===== config.mk =====
export PLATFORM = asap7
export DESIGN_NAME = mem_wb_elastic_flat
export DESIGN_NICKNAME = d
export VERILOG_FILES = /design/src/rtl/mem_wb_elastic_if.sv /design/src/rtl/mem_wb_elastic.sv /design/src/flat_wrapper.sv
export SDC_FILE = /design/constraint.sdc
export NUM_CORES = 1
export LEC_CHECK = 0
export BUFFER_PORTS_ARGS = -buffer_cell BUFx2_ASAP7_75t_R
export CORE_ASPECT_RATIO = 1.4
export CORE_MARGIN = 1
export CORE_UTILIZATION = 45
export CORNER = BC
export CTS_CLUSTER_SIZE = 30
export DETAILED_ROUTE_END_ITERATION = 10
export GPL_TIMING_DRIVEN = 0
export PLACE_DENSITY_LB_ADDON = 0.25
export SYNTH_ARGS = -nofsm -noshare
export SYNTH_HDL_FRONTEND = slang
export SYNTH_SLANG_ARGS = --single-unit

===== constraint.sdc =====
# times in ps, capacitances in fF
create_clock -name clk -period 590 [get_ports clk]
set_input_delay 88.5 -clock clk [delete_from_list [all_inputs] [get_ports clk]]
set_output_delay 88.5 -clock clk [all_outputs]
set_load 5 [all_outputs]

===== src/rtl/mem_wb_elastic_if.sv =====
// MEM/WB boundary bundle: MEM-side beat offer, WB-side resolved writeback and flush.
interface mem_wb_elastic_if #(
    parameter int unsigned XLEN   = 32,
    parameter int unsigned REG_AW = 5,
    parameter int unsigned CNT_W  = 16
);
    logic              flush;
    logic              mem_valid;
    logic              mem_ready;
    logic [XLEN-1:0]   mem_data;
    logic [XLEN-1:0]   mem_alu_result;
    logic [XLEN-1:0]   mem_pc_plus4;
    logic [REG_AW-1:0] mem_rd;
    logic              mem_reg_write;
    logic              mem_mem_to_reg;
    logic              mem_jal;
    logic              wb_valid;
    logic              wb_ready;
    logic [REG_AW-1:0] wb_writereg;
    logic [XLEN-1:0]   wb_wdata;
    logic              wb_reg_write_final;
    logic              wb_we;
    logic [CNT_W-1:0]  stall_cnt;

    modport master (
        output flush, mem_valid, mem_data, mem_alu_result, mem_pc_plus4, mem_rd,
               mem_reg_write, mem_mem_to_reg, mem_jal, wb_ready,
        input  mem_ready, wb_valid, wb_writereg, wb_wdata, wb_reg_write_final,
               wb_we, stall_cnt
    );

    modport slave (
        input  flush, mem_valid, mem_data, mem_alu_result, mem_pc_plus4, mem_rd,
               mem_reg_write, mem_mem_to_reg, mem_jal, wb_ready,
        output mem_ready, wb_valid, wb_writereg, wb_wdata, wb_reg_write_final,
               wb_we, stall_cnt
    );
endinterface


===== src/rtl/mem_wb_elastic.sv =====
// Elastic MEM/WB boundary: 2-entry skid buffer resolving writeback dest/data/enable on capture,
// plus a saturating WB back-pressure counter.
module mem_wb_elastic #(
    parameter int unsigned XLEN          = 32,
    parameter int unsigned REG_AW        = 5,
    parameter int unsigned LINK_REG      = 31,
    parameter int unsigned ZERO_SUPPRESS = 1,
    parameter int unsigned CNT_W         = 16
) (
    input logic             clk,
    input logic             reset,
    mem_wb_elastic_if.slave bus
);
    typedef struct packed {
        logic [REG_AW-1:0] writereg;
        logic [XLEN-1:0]   wdata;
        logic              we;
    } entry_t;

    typedef enum logic [1:0] {EMPTY, ONE, TWO} state_t;

    localparam logic [CNT_W-1:0] CNT_MAX = {CNT_W{1'b1}};

    state_t           state_q, state_d;
    entry_t           main_q, main_d, skid_q, skid_d;
    logic             wb_valid_q, wb_valid_d;
    logic             wb_we_q, wb_we_d;
    logic             mem_ready_q, mem_ready_d;
    logic [CNT_W-1:0] stall_q, stall_d;

    logic   accept_c, pop_c;
    entry_t beat_c;

    // State register
    always_ff @(posedge clk or posedge reset) begin
        if (reset) begin
            state_q     <= EMPTY;
            main_q      <= '0;
            skid_q      <= '0;
            wb_valid_q  <= 1'b0;
            wb_we_q     <= 1'b0;
            mem_ready_q <= 1'b1;
            stall_q     <= '0;
        end else begin
            state_q     <= state_d;
            main_q      <= main_d;
            skid_q      <= skid_d;
            wb_valid_q  <= wb_valid_d;
            wb_we_q     <= wb_we_d;
            mem_ready_q <= mem_ready_d;
            stall_q     <= stall_d;
        end
    end

    // Resolve the incoming beat, then next-state / next-contents
    always_comb begin
        accept_c = bus.mem_valid & mem_ready_q & ~bus.flush;
        pop_c    = wb_valid_q & bus.wb_ready;

        beat_c.writereg = bus.mem_jal ? REG_AW'(LINK_REG) : bus.mem_rd;
        beat_c.we       = (bus.mem_reg_write | bus.mem_jal) &
                          ~((ZERO_SUPPRESS != 0) && (beat_c.writereg == '0));
        beat_c.wdata    = bus.mem_jal        ? bus.mem_pc_plus4 :
                          bus.mem_mem_to_reg ? bus.mem_data     : bus.mem_alu_result;

        state_d = state_q;
        main_d  = main_q;
        skid_d  = skid_q;
        stall_d = stall_q;

        unique case (state_q)
            EMPTY: begin
                if (accept_c) begin
                    main_d  = beat_c;
                    state_d = ONE;
                end
            end
            ONE: begin
                if (accept_c && pop_c) begin
                    main_d = beat_c;
                end else if (accept_c) begin
                    skid_d  = beat_c;
                    state_d = TWO;
                end else if (pop_c) begin
                    state_d = EMPTY;
                end
            end
            TWO: begin
                if (pop_c) begin
                    main_d  = skid_q;
                    skid_d  = '0;
                    state_d = ONE;
                end
            end
            default: state_d = EMPTY;
        endcase

        // Flush overrides any movement; the counter deliberately survives it
        if (bus.flush) begin
            state_d = EMPTY;
        end

        if (wb_valid_q && !bus.wb_ready && (stall_q != CNT_MAX)) begin
            stall_d = stall_q + CNT_W'(1);
        end

        wb_valid_d  = (state_d != EMPTY);
        wb_we_d     = (state_d != EMPTY) & main_d.we;
        mem_ready_d = (state_d != TWO);
    end

    assign bus.mem_ready          = mem_ready_q;
    assign bus.wb_valid           = wb_valid_q;
    assign bus.wb_writereg        = main_q.writereg;
    assign bus.wb_wdata           = main_q.wdata;
    assign bus.wb_reg_write_final = main_q.we;
    assign bus.wb_we              = wb_we_q;
    assign bus.stall_cnt          = stall_q;
endmodule

===== src/flat_wrapper.sv =====
// flat-port wrapper written by rule: the top's interface ports become plain ports
module mem_wb_elastic_flat 
#(
    parameter int unsigned XLEN          = 32,
    parameter int unsigned REG_AW        = 5,
    parameter int unsigned LINK_REG      = 31,
    parameter int unsigned ZERO_SUPPRESS = 1,
    parameter int unsigned CNT_W         = 16
)
  (clk, reset, bus_flush, bus_mem_valid, bus_mem_data, bus_mem_alu_result, bus_mem_pc_plus4, bus_mem_rd, bus_mem_reg_write, bus_mem_mem_to_reg, bus_mem_jal, bus_wb_ready, bus_mem_ready, bus_wb_valid, bus_wb_writereg, bus_wb_wdata, bus_wb_reg_write_final, bus_wb_we, bus_stall_cnt);
  mem_wb_elastic_if #(.XLEN(XLEN), .REG_AW(REG_AW), .CNT_W(CNT_W)) bus_i ();
  input logic clk;
  input logic reset;
  input wire logic [$bits(bus_i.flush)-1:0] bus_flush;
  input wire logic [$bits(bus_i.mem_valid)-1:0] bus_mem_valid;
  input wire logic [$bits(bus_i.mem_data)-1:0] bus_mem_data;
  input wire logic [$bits(bus_i.mem_alu_result)-1:0] bus_mem_alu_result;
  input wire logic [$bits(bus_i.mem_pc_plus4)-1:0] bus_mem_pc_plus4;
  input wire logic [$bits(bus_i.mem_rd)-1:0] bus_mem_rd;
  input wire logic [$bits(bus_i.mem_reg_write)-1:0] bus_mem_reg_write;
  input wire logic [$bits(bus_i.mem_mem_to_reg)-1:0] bus_mem_mem_to_reg;
  input wire logic [$bits(bus_i.mem_jal)-1:0] bus_mem_jal;
  input wire logic [$bits(bus_i.wb_ready)-1:0] bus_wb_ready;
  output wire logic [$bits(bus_i.mem_ready)-1:0] bus_mem_ready;
  output wire logic [$bits(bus_i.wb_valid)-1:0] bus_wb_valid;
  output wire logic [$bits(bus_i.wb_writereg)-1:0] bus_wb_writereg;
  output wire logic [$bits(bus_i.wb_wdata)-1:0] bus_wb_wdata;
  output wire logic [$bits(bus_i.wb_reg_write_final)-1:0] bus_wb_reg_write_final;
  output wire logic [$bits(bus_i.wb_we)-1:0] bus_wb_we;
  output wire logic [$bits(bus_i.stall_cnt)-1:0] bus_stall_cnt;
  assign bus_i.flush = bus_flush;
  assign bus_i.mem_valid = bus_mem_valid;
  assign bus_i.mem_data = bus_mem_data;
  assign bus_i.mem_alu_result = bus_mem_alu_result;
  assign bus_i.mem_pc_plus4 = bus_mem_pc_plus4;
  assign bus_i.mem_rd = bus_mem_rd;
  assign bus_i.mem_reg_write = bus_mem_reg_write;
  assign bus_i.mem_mem_to_reg = bus_mem_mem_to_reg;
  assign bus_i.mem_jal = bus_mem_jal;
  assign bus_i.wb_ready = bus_wb_ready;
  assign bus_mem_ready = bus_i.mem_ready;
  assign bus_wb_valid = bus_i.wb_valid;
  assign bus_wb_writereg = bus_i.wb_writereg;
  assign bus_wb_wdata = bus_i.wb_wdata;
  assign bus_wb_reg_write_final = bus_i.wb_reg_write_final;
  assign bus_wb_we = bus_i.wb_we;
  assign bus_stall_cnt = bus_i.stall_cnt;
  mem_wb_elastic #(.XLEN(XLEN), .REG_AW(REG_AW), .LINK_REG(LINK_REG), .ZERO_SUPPRESS(ZERO_SUPPRESS), .CNT_W(CNT_W)) u_core (.clk(clk), .reset(reset), .bus(bus_i));
endmodule

* After elaboration in Yosys (flattened, before gate mapping)
Index checks and enable logic that the tools add are counted.
Word-level totals: word-level logic and storage cells 58, memory bits (writable) 0, memories kept 0, output and inout port bits 57, bits in latches 0, ROM bits 0, bits of input ports 109, bits in registers 97
Cells by class: shift operators 0, $lt $le $gt $ge 0, multipliers 0, bitwise logic cells 8, reduce and logical (&&, ||, !) cells 11, equal/unequal tests 9, divide/modulo/power cells 0, add/sub/neg operators 1, multiplexer cells 18
Operators by type and width (count):
- $mux W38 | 6
- $pmux W38 S3 | 1
- $pmux W38 S2 | 1
- $mux W32 | 2
- $add A16 B1 Y16 const B | 1
- $ne A16 B16 Y1 const B | 1
- $mux W2 | 6
- $ne A2 B1 Y1 const B | 4
- $reduce_and A4 Y1 | 2
- $pmux W2 S3 | 1
- $and A1 B1 Y1 | 5
- $logic_not A5 Y1 | 1
- $mux W5 | 1
- $ne A2 B2 Y1 const B | 2
- $reduce_bool A2 Y1 | 2
- $logic_and A1 B1 Y1 | 3
- $reduce_bool A3 Y1 | 1
- $eq A2 B1 Y1 const B | 1
- $eq A2 B2 Y1 const B | 1
- $logic_not A2 Y1 | 1
- $not A1 Y1 | 2
- $logic_not A1 Y1 | 1
- $or A1 B1 Y1 | 1

* Longest topological paths before layout
Gate-level depths: netlist of run 1.
word-level depth 8, mapped depth 6, mapped depth without buffers 4

* Least setup slack after synthesis of run 1
OpenSTA, ideal clock, no wires.
kind input to register, from in bus_flush, to reg u_core.wb_we_q (netlist: u_core.bus.wb_we), required time 575.3 ps, arrival 198.6 ps, cell stages on the path 5, setup slack 376.7 ps, path through INVx1 -> AND3x1 -> BUFx2 -> AND4x1 -> OA33x2
Between the ends: cells in the longest elaborated chain, start to end 8, elaborated cells on any way between the ends 13
RTL lines:
- start, declared | RTL line flat_wrapper.sv:14 | input wire logic [$bits(bus_i.flush)-1:0] bus_flush;
- $not A1 Y1 | RTL line mem_wb_elastic.sv:57 | accept_c = bus.mem_valid & mem_ready_q & ~bus.flush;
- $and A1 B1 Y1 | RTL line mem_wb_elastic.sv:57
- $mux W2 / $logic_and A1 B1 Y1 (equally long branches) | RTL line mem_wb_elastic.sv:81, mem_wb_elastic.sv:79
- $mux W2 | RTL line mem_wb_elastic.sv:79 | if (accept_c && pop_c) begin
- $pmux W2 S3 | RTL line mem_wb_elastic.sv:71 | unique case (state_q)
- $mux W2 | RTL line mem_wb_elastic.sv:99 | if (bus.flush) begin
- $reduce_bool A2 Y1 | RTL line mem_wb_elastic.sv:108 | wb_we_d = (state_d != EMPTY) & main_d.we;
- $and A1 B1 Y1 (*) | RTL line mem_wb_elastic.sv:108
- net u_core.wb_we_d | RTL line mem_wb_elastic.sv:27 | logic wb_we_q, wb_we_d;
- end signal, assigned | RTL line mem_wb_elastic.sv:49 | wb_we_q <= wb_we_d;
- end, declared | RTL line mem_wb_elastic.sv:27
The timed path passes the listed nets; every way through them passes the cells marked *. The select of a mux whose other input is x is not followed. A chain may end at the register's enable or synchronous reset.

* Worst setup path after layout of run 1
from reg u_core.wb_valid_q (netlist: u_core.bus.wb_valid), to out bus_wb_valid
RTL lines:
- start, declared | RTL line mem_wb_elastic.sv:26 | logic wb_valid_q, wb_valid_d;
- start signal, assigned | RTL line mem_wb_elastic.sv:48 | wb_valid_q <= wb_valid_d;
- end, declared | RTL line flat_wrapper.sv:25 | output wire logic [$bits(bus_i.wb_valid)-1:0] bus_wb_valid;
No word-level cell between the ends.

==> results of run 1 <==
==> kinds of logic (layout without fill, tap and decap cells) <==
kind of cell / after synthesis / in the layout
AO/OA/AOI/OAI: 197 / 197
XOR/XNOR: 9 / 9
buffers and inverters: 145 / 327
flip-flops: 97 / 97
other: 1 / 97
AND/OR/NAND/NOR: 152 / 152
==> report_power, final <==
group	switching, mW	total [mW]	internal (mW)
sequential	0.0478	0.425	0.377
clock	0.0802	0.142	0.0617
combinational	0.246	0.471	0.225
total	0.374	1.04	0.663
==> worst min path at each step <==
stage / to / startpoint / cells after the start / slack, ps
after floorplan: u_core.bus.stall_cnt[11]$_DFFE_PP0P_ / u_core.bus.stall_cnt[11]$_DFFE_PP0P_ / 1 / 40
after global placement: u_core.bus.stall_cnt[11]$_DFFE_PP0P_ / u_core.bus.stall_cnt[11]$_DFFE_PP0P_ / 1 / 42
after detailed placement: u_core.bus.stall_cnt[14]$_DFFE_PP0P_ / u_core.bus.stall_cnt[14]$_DFFE_PP0P_ / 1 / 43
after CTS: u_core.bus.stall_cnt[11]$_DFFE_PP0P_ / u_core.bus.stall_cnt[11]$_DFFE_PP0P_ / 1 / 43
after global routing: u_core.bus.stall_cnt[11]$_DFFE_PP0P_ / u_core.bus.stall_cnt[11]$_DFFE_PP0P_ / 1 / 44
final: u_core.bus.stall_cnt[11]$_DFFE_PP0P_ / u_core.bus.stall_cnt[11]$_DFFE_PP0P_ / 1 / 42
==> flip-flops by register name (all words and copies together), names as in the netlist, 2 cells and up <==
register,cells
u_core.state_q,2
u_core.skid_q,38
u_core.bus.wb_writereg,5
u_core.bus.wb_wdata,32
u_core.bus.stall_cnt,16
==> cell type report <==
| cell class | instances | area, µm² |
|---|---|---|
| plain buffers | 41 | 3.06 |
| clock buffers | 13 | 1.47 |
| clock inverters | 2 | 0.146 |
| fillers | 1030 | 73.6 |
| inverters | 104 | 4.58 |
| multi-input cells | 358 | 37.6 |
| flip-flops and latches | 97 | 36.8 |
| well taps | 116 | 3.38 |
| tie cells | 97 | 4.24 |
| repair buffers | 167 | 12.7 |
==> layer usage <==
| metal | share of wire (%) | wire length [µm] |
|---|---|---|
| M7 | 0 | 0 |
| M6 | 0 | 0 |
| M5 | 4.0 | 77 |
| M4 | 11 | 212 |
| M3 | 50 | 956 |
| M2 | 35 | 669 |
==> critical path, cell delays in order, from the launching register on <==
cell and delay (ps):
DFFASRHQNx1 61, INVx2 17, BUFx2 23
==> stage by stage <==
| step | hold WS [ps] | power, mW | std cells | setup slack, ps |
|---|---|---|---|---|
| after global routing | 44.2 | 1.07 | 995 | 344 |
| after floorplan | 40.1 | 0.798 | 697 | 248 |
| after detailed placement | 42.6 | 0.904 | 980 | 334 |
| after global placement | 41.9 | 0.901 | 978 | 167 |
| final | 42.4 | 1.04 | 995 | 350 |
| after CTS | 42.8 | 1.04 | 995 | 349 |
==> layout by cell type, fill, tap and decap left out, types with 2 or more instances in the layout <==
| cell type | instances |
|---|---|
| NOR2x1 | 8 |
| OR4x1 | 4 |
| DFFASRHQNx1 | 97 |
| NOR3x1 | 2 |
| AO22x1 | 38 |
| OR5x1 | 5 |
| AO21x1 | 69 |
| INVx2 | 2 |
| AND2x2 | 103 |
| OR2x2 | 7 |
| AND4x1 | 3 |
| NAND2x1 | 2 |
| AO221x1 | 37 |
| TIEHIx1 | 97 |
| BUFx2 | 207 |
| AND3x2 | 3 |
| OA21x2 | 43 |
| INVx1 | 102 |
| OR3x1 | 4 |
| BUFx4 | 9 |
| XNOR2x1 | 8 |
| OA211x2 | 2 |
| AND3x1 | 6 |
| INVx3 | 2 |
| AOI21x1 | 4 |
| BUFx16f | 2 |
==> impl_metrics.ini, run 1 <==
[floorplan]
floorplan.initialDensity_pct = 46.2
fp-row-count = 58
dieHeight_um = 18.0
fp.dieW_um = 13.4
coreArea_um2 = 178
die_area_um2 = 241
ios = 166

[power]
irDropWorstVdd_v = 0.00242
p_per_area_nw_per_um2 = 9980
power_leakage_nw = 50.5

[synthesis]
yosysSeqAreaShare_pct = 44.8
synthTopCellsByCount = AND2x2, INVx1, DFFASRHQNx1
netlist.area_leader.share_pct = 44.8
syn_area_um2 = 82.1
synth-main-ff-cell = DFFASRHQNx1
ys_ff_latch = 97
synthAdderAreaFrac_pct = 0
synthXorXnorAreaFrac_pct = 1.90
syn_inst = 601
syn_area_per_cell_um2 = 0.137
synth_compound_area_share_pct = 27.0
synth_comb_area_leader = compound AO/OA/AOI/OAI gates
yosys.area_share.simple_pct = 17.0
synth_warnings = 1
yosys.area.top_type = DFFASRHQNx1
async_flop_share_pct = 100
synth.top_cells.by_area = DFFASRHQNx1, AND2x2, AO21x1
yosys.cell_types.count = 34

[grt]
use_m4_pct = 3.45
grt_pass1_wl_um = 3000
grt_use_m3_pct = 20.9
grt_busiest_layer = M3
m2_usage_pct = 20.3
grt_pass1_vias = 6271
grt_util_all_layers_pct = 9.77
grt-ovfl-total = 0
grt_max_degree = 39

[route]
drt_iter0_drc = 191
detail_route.wl_per_cell_um = 1.93
num_vias = 6432
dr.pass1.iters = 4
drt_wl_total_um = 1920
antenna_left = 0
drc_errors = 0
viasPerCell = 6.46

[worst_setup_path]
r2r-end = u_core.skid_q[5]$_DFFE_PP0P_
rrSetupSlack_ps = 375
start_kind = register
required_ps = 501
r2r_cells = 6
rr_startpoint = u_core.state_q[0]$_DFF_PP0_
worstPathMaxFanout = 6
cp-startpoint = u_core.bus.wb_valid$_DFF_PP0_
crit_type = register to primary output
crit_path_end = bus_wb_valid
end_kind = primary output
arrival_ps = 152

[clock_tree]
clkTransAtPathRegs_ps = 19
cts_tree = done
root_buffer = BUFx4
cts_setup_buffers = 0
post_cts_resized = 0
htreeDepth = 3
clk_latency_ps = 50
cts_hold_buf = 0
cts.sinks = 97
numCtsBuffers = 9
cts_buffer_depth = 2

[cells_and_area]
n_antenna_cell = 0
drive_above_1_share_pct = 44.6
finalInstanceArea_um2 = 104
final_util_pct = 58.5
syn_to_final_growth_pct = 26.7
layout.nets = 984

[job]
maxCapViolCount = 0

[worst_hold_path]
worst_hold_path_type = register to register

[timing]
hold_viol = 0
max_slew_margin_pct = 56.5
setup_viol = 0
min_period_ps = 240
grt_setup_unrepaired = no
drv_slew = 0
tightest_slew_ps = 139
skew_ps = 4.28
post-route-period-util_pct = 40.7
max_freq_mhz = 4170
setup_tns_ps = 0

[place]
gp_congestion = 0.537
dpl_cell_area_um2 = 102
hpwl_um = 1470
io_buffers = 165

[run_status]
status = complete, no violations
Note: power is estimated with default switching activity, not from simulation.
==> run 2: changes to the inputs <==
==> constraint.sdc (replaced) <==
# times in ps, capacitances in fF
create_clock -name clk -period 250 [get_ports clk]
set_input_delay 37.5 -clock clk [delete_from_list [all_inputs] [get_ports clk]]
set_output_delay 37.5 -clock clk [all_outputs]
set_load 5 [all_outputs]
==> impl_metrics.ini, run 2 (synthesized netlist as in run 1, its figures left out) <==
[run_status]
status = complete, no violations

[cells_and_area]
largest_register = u_core.skid_q
n_antenna_cell = 0
drive_above_1_share_pct = 44.7
layout_common_cells = BUFx2, AND2x2, INVx1
largest_reg_flops = 38
final_common_cell = BUFx2
layout.nets = 984
syn_to_final_growth_pct = 26.7

[place]
io_buffers = 165
gp_congestion = 0.527
hpwl_um = 1490

[timing]
setup_viol = 0
max_freq_mhz = 4610
setup_tns_ps = 0
min_period_ps = 217
hold_ws_ps = 7.84
max_slew_margin_pct = 63.1
hold_viol = 0
post-route-period-util_pct = 86.9
skew_ps = 3.09
drv_slew = 0
tightest_slew_ps = 118
grt_setup_unrepaired = no

[route]
wirelength_m2_um = 702
antenna_left = 0
detail_route.wl_per_cell_um = 1.96
wl_m3_um = 967
drt_wl_total_um = 1950
drt_iter0_drc = 141
viasPerCell = 6.52
dr.pass1.iters = 3
num_vias = 6492
drc_errors = 0
m4WireLength_um = 197

[job]
maxCapViolCount = 0

[clock_tree]
clk_latency_ps = 49
numCtsBuffers = 9
cts_setup_buffers = 0
cts_tree = done
htreeDepth = 3
cts.sinks = 97
clkTransAtPathRegs_ps = 22
root_buffer = BUFx4
cts_hold_buf = 0
post_cts_resized = 0
cts_buffer_depth = 2

[worst_setup_path]
r2r_cells = 6
crit_type = register to register
cp-startpoint = u_core.state_q[0]$_DFF_PP0_
crit_path_end = u_core.skid_q[11]$_DFFE_PP0P_
worstPathMaxFanout = 10
rrSetupSlack_ps = 33
rr_startpoint = u_core.state_q[0]$_DFF_PP0_
end_kind = register
required_ps = 286
r2r-end = u_core.skid_q[11]$_DFFE_PP0P_
arrival_ps = 253
start_kind = register

[grt]
grt-ovfl-total = 0
grt_pass1_wl_um = 3060
grt_pass1_vias = 6255
grt_util_all_layers_pct = 9.92
grt_max_degree = 43

[floorplan]
ios = 166
dieHeight_um = 18.0
fp.dieW_um = 13.4
die_area_um2 = 241
fp-row-count = 58
floorplan.initialDensity_pct = 46.2
coreArea_um2 = 178

[worst_hold_path]
worst_hold_path_type = input port to async pin

[power]
power_leakage_nw = 50.5
irDropWorstVdd_v = 0.00623
p_per_area_nw_per_um2 = 23600
[run 2: cell count changes in the layout (fill, tap and decap cells not counted), sizes merged]
| cell | change |
|---|---|
| INV | +1 |
[run 2: how the worst min path moves through the flow]
| stage | slack (ps) | cells past startpoint | end |
|---|---|---|---|
| detailed placement | 43 | 1 | u_core.bus.stall_cnt[11]$_DFFE_PP0P_ |
| global route | 7 | 3 | u_core.state_q[1]$_DFF_PP0_ |
| CTS | 7 | 3 | u_core.state_q[1]$_DFF_PP0_ |
| floorplan | 40 | 1 | u_core.bus.stall_cnt[11]$_DFFE_PP0P_ |
| global placement | 42 | 1 | u_core.bus.stall_cnt[11]$_DFFE_PP0P_ |
| finish | 8 | 2 | u_core.bus.wb_writereg[0]$_DFFE_PP0P_ |
[run 2: through the flow]
step                      cells  power [mW]  area, µm²  worst slack (ps)  util, %
after floorplan             697        1.88       86.3              55.2        -
after global placement      978        2.12        102              34.6     57.3
after detailed placement    980        2.13        102              39.5     57.6
after CTS                   996        2.46        104              33.9     58.6
after global routing        996        2.54        104              26.8     58.6
final                       996        2.45        104              32.8     58.6
[run 2: area by class of cell]
class / instances / area (µm²)
plain buffers: 41 / 3.06
clock buffers: 13 / 1.37
clock inverters: 3 / 0.292
fillers: 1057 / 73.6
inverters: 104 / 4.58
multi-input cells: 358 / 37.6
flip-flops and latches: 97 / 36.8
well taps: 116 / 3.38
tie cells: 97 / 4.24
repair buffers: 167 / 12.7
[run 2: power breakdown]
part	total [mW]	internal [mW]	switching (mW)
combinational	1.11	0.530	0.580
sequential	1.00	0.889	0.114
clock	0.340	0.138	0.202
total	2.45	1.56	0.896
[run 2: metal layers]
metal / vias up / part of all wire [%] / track usage, %
M1: 2468 / - / -
M2: 3535 / 36 / 21.6
M3: 404 / 50 / 20.4
M4: 85 / 10 / 3.45
M5: 0 / 4.2 / 3.23
M6: 0 / 0 / 0
M7: - / 0 / 0
[run 2: worst max-delay path, cell delays in order, from the launching register on]
cell	delay [ps]
DFFASRHQNx1	60
INVx1	15
OA211x2	35
NAND2x1	12
BUFx2	27
BUFx2	29
OA21x2	21
